==> config.mk <==
export PLATFORM = ihp-sg13g2
export DESIGN_NAME = baby_control_unit
export DESIGN_NICKNAME = d
export VERILOG_FILES = /design/src/rtl/baby_control_unit.sv
export SDC_FILE = /design/constraint.sdc
export NUM_CORES = 1
export LEC_CHECK = 0
export ABC_AREA = 1
export BUFFER_PORTS_ARGS = -buffer_cell sg13g2_buf_2
export CAP_MARGIN = 20
export CORE_ASPECT_RATIO = 1.25
export CORE_MARGIN = 22
export CORE_UTILIZATION = 56
export DETAILED_ROUTE_END_ITERATION = 10
export GPL_ROUTABILITY_DRIVEN = 0
export PLACE_DENSITY = 0.93
export SKIP_CTS_REPAIR_TIMING = 1
export SYNTH_ARGS = -nofsm -noshare
export SYNTH_HDL_FRONTEND = slang
export SYNTH_SLANG_ARGS = --single-unit
==> constraint.sdc <==
create_clock -name clk -period 4.39 [get_ports clk]
set_clock_uncertainty 0.05 [all_clocks]
set_input_delay 0.2195 -clock clk [delete_from_list [all_inputs] [get_ports clk]]
set_output_delay 0.2195 -clock clk [all_outputs]
set_load 0.01 [all_outputs]
==> src/rtl/baby_control_unit.sv <==
// baby_control_unit: Manchester Baby fetch/decode/execute sequencer.
// All arithmetic is routed through one external subtractor.
module baby_control_unit #(
    parameter int ADDR_W = 5,
    parameter int DATA_W = 32
) (
    input  logic              clk,
    input  logic              rst,
    input  logic              run,
    output logic [ADDR_W-1:0] mem_addr,
    output logic              mem_rd,
    output logic              mem_wr,
    output logic [DATA_W-1:0] mem_wdata,
    input  logic [DATA_W-1:0] mem_rdata,
    input  logic              mem_ready,
    output logic [DATA_W-1:0] sub_a,
    output logic [DATA_W-1:0] sub_b,
    output logic              sub_borrow_in,
    input  logic [DATA_W-1:0] sub_result,
    input  logic              sub_borrow_out,
    output logic [DATA_W-1:0] acc,
    output logic [DATA_W-1:0] ci,
    output logic              halted,
    output logic              overflow_dbg
);
    localparam logic [2:0] HALT  = 3'd0;
    localparam logic [2:0] INC   = 3'd1;
    localparam logic [2:0] FETCH = 3'd2;
    localparam logic [2:0] OPER  = 3'd3;
    localparam logic [2:0] EXEC  = 3'd4;
    localparam logic [2:0] EXEC2 = 3'd5;
    localparam logic [2:0] STORE = 3'd6;

    localparam logic [2:0] OP_JMP = 3'd0;
    localparam logic [2:0] OP_JRP = 3'd1;
    localparam logic [2:0] OP_LDN = 3'd2;
    localparam logic [2:0] OP_STO = 3'd3;
    localparam logic [2:0] OP_CMP = 3'd6;
    localparam logic [2:0] OP_STP = 3'd7;

    logic [2:0]        state;
    logic [DATA_W-1:0] pi;
    logic [DATA_W-1:0] t;
    logic [2:0]        f;
    logic [2:0]        fn;
    logic              is_sub;
    logic              is_cmp;

    // Baby bit order: function bits are reversed within PI[15:13]
    assign f      = {pi[13], pi[14], pi[15]};
    assign fn     = {mem_rdata[13], mem_rdata[14], mem_rdata[15]};
    assign is_sub = f[2:1] == 2'b10;
    assign is_cmp = state == EXEC && f == OP_CMP;

    assign halted        = state == HALT;
    assign mem_rd        = state == FETCH || state == OPER;
    assign mem_wr        = state == STORE;
    assign mem_addr      = state == FETCH ? ci[ADDR_W-1:0] : pi[ADDR_W-1:0];
    assign mem_wdata     = acc;
    assign sub_borrow_in = 1'b0;

    // Increment is CI - (-1); negation is 0 - T; JRP adds by subtracting -T
    assign sub_a = (state == INC || state == EXEC2 || is_cmp) ? ci :
                   (state == EXEC && is_sub) ? acc : '0;
    assign sub_b = (state == INC || is_cmp) ? '1 :
                   (state == EXEC || state == EXEC2) ? t : '0;

    always_ff @(posedge clk or posedge rst) begin
        if (rst) begin
            state        <= HALT;
            acc          <= '0;
            ci           <= '0;
            pi           <= '0;
            t            <= '0;
            overflow_dbg <= 1'b0;
        end else begin
            case (state)
                HALT: if (run) state <= INC;
                INC: begin
                    ci    <= sub_result;
                    state <= FETCH;
                end
                FETCH: if (mem_ready) begin
                    pi    <= mem_rdata;
                    state <= fn == OP_STO ? STORE :
                             fn == OP_CMP ? EXEC :
                             fn == OP_STP ? HALT : OPER;
                end
                OPER: if (mem_ready) begin
                    if (f == OP_JMP) begin
                        ci    <= mem_rdata;
                        state <= INC;
                    end else begin
                        t     <= mem_rdata;
                        state <= EXEC;
                    end
                end
                EXEC: begin
                    if (f == OP_JRP) t <= sub_result;
                    if (f == OP_LDN || is_sub) begin
                        acc          <= sub_result;
                        overflow_dbg <= sub_borrow_out;
                    end
                    if (f == OP_CMP && acc[DATA_W-1]) ci <= sub_result;
                    state <= f == OP_JRP ? EXEC2 : INC;
                end
                EXEC2: begin
                    ci    <= sub_result;
                    state <= INC;
                end
                STORE: if (mem_ready) state <= INC;
                default: state <= HALT;
            endcase
        end
    end
endmodule

==> reports/metrics.cfg, run 1 <==
[status]
status = complete, but fails checks
violations = fanout limit

[synth]
synth_nets = 896
synth-seq-cells = 108
yosysSeqAreaShare = 0.476
synthesis.area_sq_um = 11100
syn_avg_cell_area_sq_um = 13.4
synth_cells = 827
synth.distinct_cells = 21
yosys_warnings = 1

[clock_tree]
cts_num_sinks = 108
cts_tree = built
cts_buffers = 17
cts_buffer_depth = 2
htreeDepth = 4
cts_root_buf = buf_8
clk_latency_ns = 0.29
path_clk_slew_ns = 0.03

[worst_setup_path]
reg2reg_slack_ns = 2.53
slowest_delay_ns = 0.23
worstReg2RegEnd = t[15]
path_buf_inv = 6
start_kind = flop
worstPathArrival_ns = 1.94
critical_path.max_fanout = 8
criticalPathCategory = flop to primary output
startpoint = state[2]
worstReg2RegStart = state[2]
ff2ff_path_depth = 10
slowest_stage = buf_1
path_delay_family = buffers and inverters
required_ns = 4.12
cp-end-kind = primary output
cp_cell_sequence = inv_2, nor3_2, nand3_1, buf_1, buf_1, buf_1, buf_1, o21ai_1, buf_2
crit_top_cell = buf_1

[pwr]
pwr-share-clk = 0.162
swShare = 0.341
p_int_mw = 3.37
ir_worst_vdd_uv = 5510
p_leak_nw = 455
p_comb_frac = 0.401
p_per_area_nw_per_um2 = 370
power_mw = 5.11
net-switching-power_mw = 1.74
seqPwrFrac = 0.437

[sta]
hold_viol = 0
slew_headroom = 0.772
setup_viol = 0
fmax_ghz = 0.452
drv_slew = 0
whs_ns = 0.0519
fin_setup_tns_ns = 0
rsz0062_at_grt = false
worstMarginPinSlew_ns = 0.571
finalCritPeriodShare = 0.504
drv_fanout = 1
period_minus_slack_ns = 2.21

[final_layout]
fin_util = 0.708
areaGrowthSynthToFinish_pct = 24.2
layout-drive-gt1-share = 0.249
num_antenna_cells = 0
fill_cells = 910
nNetsFinal = 1150

[floorplanning]
initial_core_util = 0.570
core_area_sq_um = 19500
die_h_microns = 201
die_area_sq_um = 34300
die_width_microns = 170
tap_cells = 0
rows = 41
ios = 239

[detailed_routing]
routed_wl_mm = 28.8
dr.pass1.iters = 4
avgRoutedWirePerCell_microns = 26.6
via_count = 6234
postRouteAntennaNets = 0
drt_first_iter_violations = 325
drc_errors = 0
viasPerCell = 5.76

[grt]
grt_pass1_wl_mm = 42.5
grt_pass1_vias = 6043
grt-ovfl-total = 0
antenna_found_initial = 0
track_usage = 0.111
grt_start_max_net_pins = 17

[placed_design]
hpwl_mm = 23.6
portBuffers = 237

[hold_path]
hold_path_startpoint = sub_result[14]
holdPathEnd = acc[14]
hp-class = primary input to flop
hold_path_depth = 3

[job]
max-cap-violations = 0

power by group through the flow:
| stage | Sequential (mW) | Clock, mW | Combinational, mW |
|---|---|---|---|
| after floorplan | 2.25 | 0 | 1.17 |
| after global placement | 2.23 | 0 | 1.98 |
| after global routing | 2.27 | 0.868 | 2.27 |
| after detailed placement | 2.24 | 0 | 2.05 |
| after CTS | 2.23 | 0.836 | 2.07 |
| final | 2.23 | 0.830 | 2.05 |
sequential cells by signal (all words and copies together), names as in the netlist:
signal and cells:
acc 32, ci 32, overflow_dbg 1, pi 8, state 3, t 32
cells in the mapped netlist, drive strengths merged:
master,instances,area [sq um]
inv,111,606
tielo,1,7.26
buf,91,875
o21ai,140,1270
mux2,5,90.7
dfrbpq,108,5290
nand2b,2,18.1
a21oi,70,635
nand4,1,10.9
nor2,70,512
and2,1,9.07
nor3,5,52.6
nand3,42,381
nand2,180,1350
final cells by class:
class,instances,area (sq um),share of cell area
inverter,111,606,0.0439
tie,1,7.26,0.000526
timing repair buffer,326,2800,0.203
multi-input combinational,516,4330,0.314
sequential,108,5290,0.383
clock buffer,17,749,0.0543
clock inverter,4,21.8,0.00158
worst register-to-register path: stages, from the launching register on:
cell      delay (ns)
dfrbpq_1        0.21
inv_2           0.08
nor3_2          0.19
buf_1           0.21
inv_1           0.06
o21ai_1         0.13
nand2b_1        0.19
buf_1           0.19
buf_1           0.16
buf_1           0.16
o21ai_1         0.11
worst max path at each step:
stage               slack, ns  cells past startpoint   endpoint
floorplan                2.06                      1     acc[0]
global placement         2.59                      9  sub_a[15]
detailed placement       2.52                      9  sub_a[16]
CTS                      2.20                      9  sub_a[16]
global route             2.02                      9  sub_a[16]
finish                   2.18                      9  sub_a[16]
stage by stage:
| step | std cells | cell area, sq um | setup WS [ns] |
|---|---|---|---|
| after floorplan | 827 | 11100 | 2.06 |
| after CTS | 1083 | 13800 | 2.20 |
| after global routing | 1083 | 13800 | 2.02 |
| after global placement | 1062 | 13000 | 2.59 |
| final | 1083 | 13800 | 2.18 |
| after detailed placement | 1062 | 13000 | 2.52 |
routing by layer:
| layer | vias up | GRT usage | wire [microns] |
|---|---|---|---|
| Metal1 | 3191 | - | - |
| Metal2 | 2848 | 0.286 | 15000 |
| Metal3 | 195 | 0.168 | 12600 |
| Metal4 | 0 | 0.00593 | 1240 |
| Metal5 | - | 0 | 0 |
cells by family after synthesis:
| logic type | share of synthesized area |
|---|---|
| AOI/OAI and AO/OA | 0.171 |
| buffers and inverters | 0.133 |
| DFF | 0.476 |
| muxes | 0.00816 |
| other | 0.000653 |
| and+or+nand+nor | 0.210 |
cells in the final DEF (no fill, tap or decap), drive strengths merged:
cell | synthesis | layout
a21oi | 70 | 70
tielo | 1 | 1
nand4 | 1 | 1
inv | 111 | 115
nand2b | 2 | 2
nor3 | 5 | 5
nand3 | 42 | 42
dfrbpq | 108 | 108
mux2 | 5 | 5
and2 | 1 | 1
buf | 91 | 343
nand2 | 180 | 180
nor2 | 70 | 70
o21ai | 140 | 140
Power figures use the tool's default switching activity.
==> inputs of run 2 (changes only) <==
--- a/config.mk
+++ b/config.mk
@@ -10,10 +10,10 @@
 export CAP_MARGIN = 20
 export CORE_ASPECT_RATIO = 1.25
 export CORE_MARGIN = 22
-export CORE_UTILIZATION = 56
+export CORE_UTILIZATION = 52
 export DETAILED_ROUTE_END_ITERATION = 10
 export GPL_ROUTABILITY_DRIVEN = 0
-export PLACE_DENSITY = 0.93
+export PLACE_DENSITY = 0.88
 export SKIP_CTS_REPAIR_TIMING = 1
 export SYNTH_ARGS = -nofsm -noshare
 export SYNTH_HDL_FRONTEND = slang
==> constraint.sdc (replaced) <==
create_clock -name clk -period 2.26 [get_ports clk]
set_clock_uncertainty 0.05 [all_clocks]
set_input_delay 0.113 -clock clk [delete_from_list [all_inputs] [get_ports clk]]
set_output_delay 0.113 -clock clk [all_outputs]
set_load 0.01 [all_outputs]
==> run 2 against run 1 <==
Against the previous run: the run still ends with fanout limit unresolved; setup slack worse by 2.0 ns; non-clock buffer count up 49; sequential cell count unchanged.
==> reports/metrics.cfg, run 2 (synthesized netlist as in run 1, its figures left out) <==
[status]
status = complete, but fails checks  ; unchanged
violations = fanout limit  ; unchanged

[detailed_routing]
routed_wl_mm = 30.4  ; was 28.8 mm
dr.pass1.iters = 5  ; was 4
drc_errors = 0  ; unchanged
viasPerCell = 5.68  ; was 5.76
avgRoutedWirePerCell_microns = 26.8  ; was 26.6 microns
drt_first_iter_violations = 377  ; was 325
postRouteAntennaNets = 0  ; unchanged
via_count = 6434  ; was 6234

[pwr]
p_int_mw = 6.60  ; was 3.37 mW
p_comb_frac = 0.407  ; was 0.401
seqPwrFrac = 0.433  ; was 0.437
p_per_area_nw_per_um2 = 691  ; was 370 nW/um^2
ir_worst_vdd_uv = 12100  ; was 5510 uV
net-switching-power_mw = 3.43  ; was 1.74 mW
swShare = 0.342  ; was 0.341
p_leak_nw = 526  ; was 455 nW
pwr-share-clk = 0.160  ; was 0.162

[clock_tree]
cts_buffers = 17  ; unchanged
clk_latency_ns = 0.30  ; was 0.29 ns
cts_num_sinks = 108  ; unchanged
cts_root_buf = buf_8  ; unchanged
cts_buffer_depth = 2  ; unchanged
cts_tree = built  ; unchanged
htreeDepth = 4  ; unchanged
path_clk_slew_ns = 0.03  ; about the same

[floorplanning]
ios = 239  ; unchanged
core_area_sq_um = 21200  ; was 19500 sq um
die_h_microns = 207  ; was 201 microns
die_width_microns = 175  ; was 170 microns
rows = 43  ; was 41
tap_cells = 0  ; unchanged
initial_core_util = 0.524  ; was 0.570
die_area_sq_um = 36200  ; was 34300 sq um

[job]
max-cap-violations = 0  ; unchanged

[sta]
setup_viol = 0  ; unchanged
drv_fanout = 1  ; unchanged
fmax_ghz = 0.484
whs_ns = 0.0328  ; was 0.0519 ns
drv_slew = 0  ; unchanged
worstMarginPinSlew_ns = 0.364  ; was 0.571 ns
rsz0062_at_grt = false  ; unchanged
period_minus_slack_ns = 2.06
finalCritPeriodShare = 0.913
fin_setup_tns_ns = 0  ; unchanged
hold_viol = 0  ; unchanged
slew_headroom = 0.855  ; was 0.772

[worst_setup_path]
crit_top_cell = buf_1  ; unchanged
worstPathArrival_ns = 1.90  ; was 1.94 ns
slowest_stage = buf_1  ; unchanged
cp-end-kind = primary output  ; unchanged
ff2ff_path_depth = 9  ; was 10
worstReg2RegStart = state[2]  ; unchanged
required_ns = 2.10  ; was 4.12 ns
slowest_delay_ns = 0.27  ; was 0.23 ns
worstReg2RegEnd = t[16]  ; was t[15]
start_kind = flop  ; unchanged
critical_path.max_fanout = 8  ; unchanged
reg2reg_slack_ns = 0.56  ; was 2.53 ns
cp_cell_sequence = inv_2, nor3_2, nand3_1, buf_1, buf_1, buf_1, o21ai_1, buf_2  ; was inv_2, nor3_2, nand3_1, buf_1, buf_1, buf_1, buf_1, o21ai_1, buf_2
criticalPathCategory = flop to primary output  ; unchanged

[final_layout]
areaGrowthSynthToFinish_pct = 30.6  ; was 24.2%
layout-drive-gt1-share = 0.240  ; was 0.249
final_common_cell = buf_2  ; unchanged
top_regs = acc (32), ci (32), t (32)  ; unchanged
final-instance-count-excl-fill = 1132  ; was 1083
mostFrequentLayoutCells = buf_2 (239), nand2_1 (167), o21ai_1 (140)  ; was buf_2 (237), nand2_1 (167), o21ai_1 (140)
num_antenna_cells = 0  ; unchanged
nNetsFinal = 1199  ; was 1150

[grt]
antenna_found_initial = 0  ; unchanged
grt_start_max_net_pins = 17  ; unchanged
grt_pass1_wl_mm = 43.3  ; was 42.5 mm
track_usage = 0.108  ; was 0.111
grt_pass1_vias = 6077  ; was 6043
grt-ovfl-total = 0  ; unchanged

[placed_design]
dp_cells = 1072  ; was 1062
portBuffers = 237  ; unchanged
hpwl_mm = 23.8  ; was 23.6 mm

[hold_path]
hold_path_depth = 5  ; was 3
hp-class = primary input to flop  ; unchanged
hold_path_startpoint = mem_rdata[5]  ; was sub_result[14]
holdPathEnd = t[5]  ; was acc[14]

[run 2: layout make-up]
class | count | area, sq um
clock inverter | 4 | 21.8
tie | 1 | 7.26
multi-input combinational | 516 | 4330
timing repair buffer | 375 | 3510
inverter | 111 | 606
clock buffer | 17 | 749
sequential | 108 | 5290
fill | 1043 | 6700
[run 2: how the worst max path moves through the flow]
stage | from | endpoint | slack [ns]
floorplan | rst | acc[0] | 0.03
global placement | state[2] | sub_a[7] | 0.64
detailed placement | state[2] | sub_a[7] | 0.59
CTS | state[2] | sub_a[7] | 0.26
global route | state[2] | sub_a[22] | 0.09
finish | state[2] | sub_a[22] | 0.20
[run 2: worst max-delay path: cells and delay by family (launching register included)]
family	cells	cell delay (ns)
flip-flops	1	0.22
buffers and inverters	5	0.89
AND/OR/NAND/NOR	2	0.33
AO/OA/AOI/OAI	1	0.16
[run 2: routing by layer]
metal | GRT usage | wire length (microns) | vias to the layer above
Metal1 | - | - | 3288
Metal4 | 0.00243 | 1410 | 2
Metal3 | 0.160 | 12500 | 208
Metal2 | 0.284 | 16400 | 2936
Metal5 | 0 | 3 | -
[run 2: power by group through the flow]
| stage | registers [mW] | logic (mW) | clock network (mW) |
|---|---|---|---|
| 2_1_floorplan | 4.36 | 2.28 | 0 |
| 3_3_place_gp | 4.33 | 3.88 | 0 |
| 3_5_place_dp | 4.35 | 4.00 | 0 |
| 4_1_cts | 4.34 | 4.02 | 1.62 |
| 5_1_grt | 4.43 | 4.52 | 1.70 |
| 6_report | 4.35 | 4.08 | 1.61 |
[run 2: per-stage QoR]
stage | setup WS (ns) | utilization | area (sq um) | power [mW]
4_1_cts | 0.258 | 0.654 | 13900 | 9.98
5_1_grt | 0.0896 | 0.684 | 14500 | 10.6
2_1_floorplan | 0.0339 | - | 11100 | 6.64
3_5_place_dp | 0.585 | 0.618 | 13100 | 8.35
3_3_place_gp | 0.641 | 0.618 | 13100 | 8.21
6_report | 0.196 | 0.684 | 14500 | 10.0
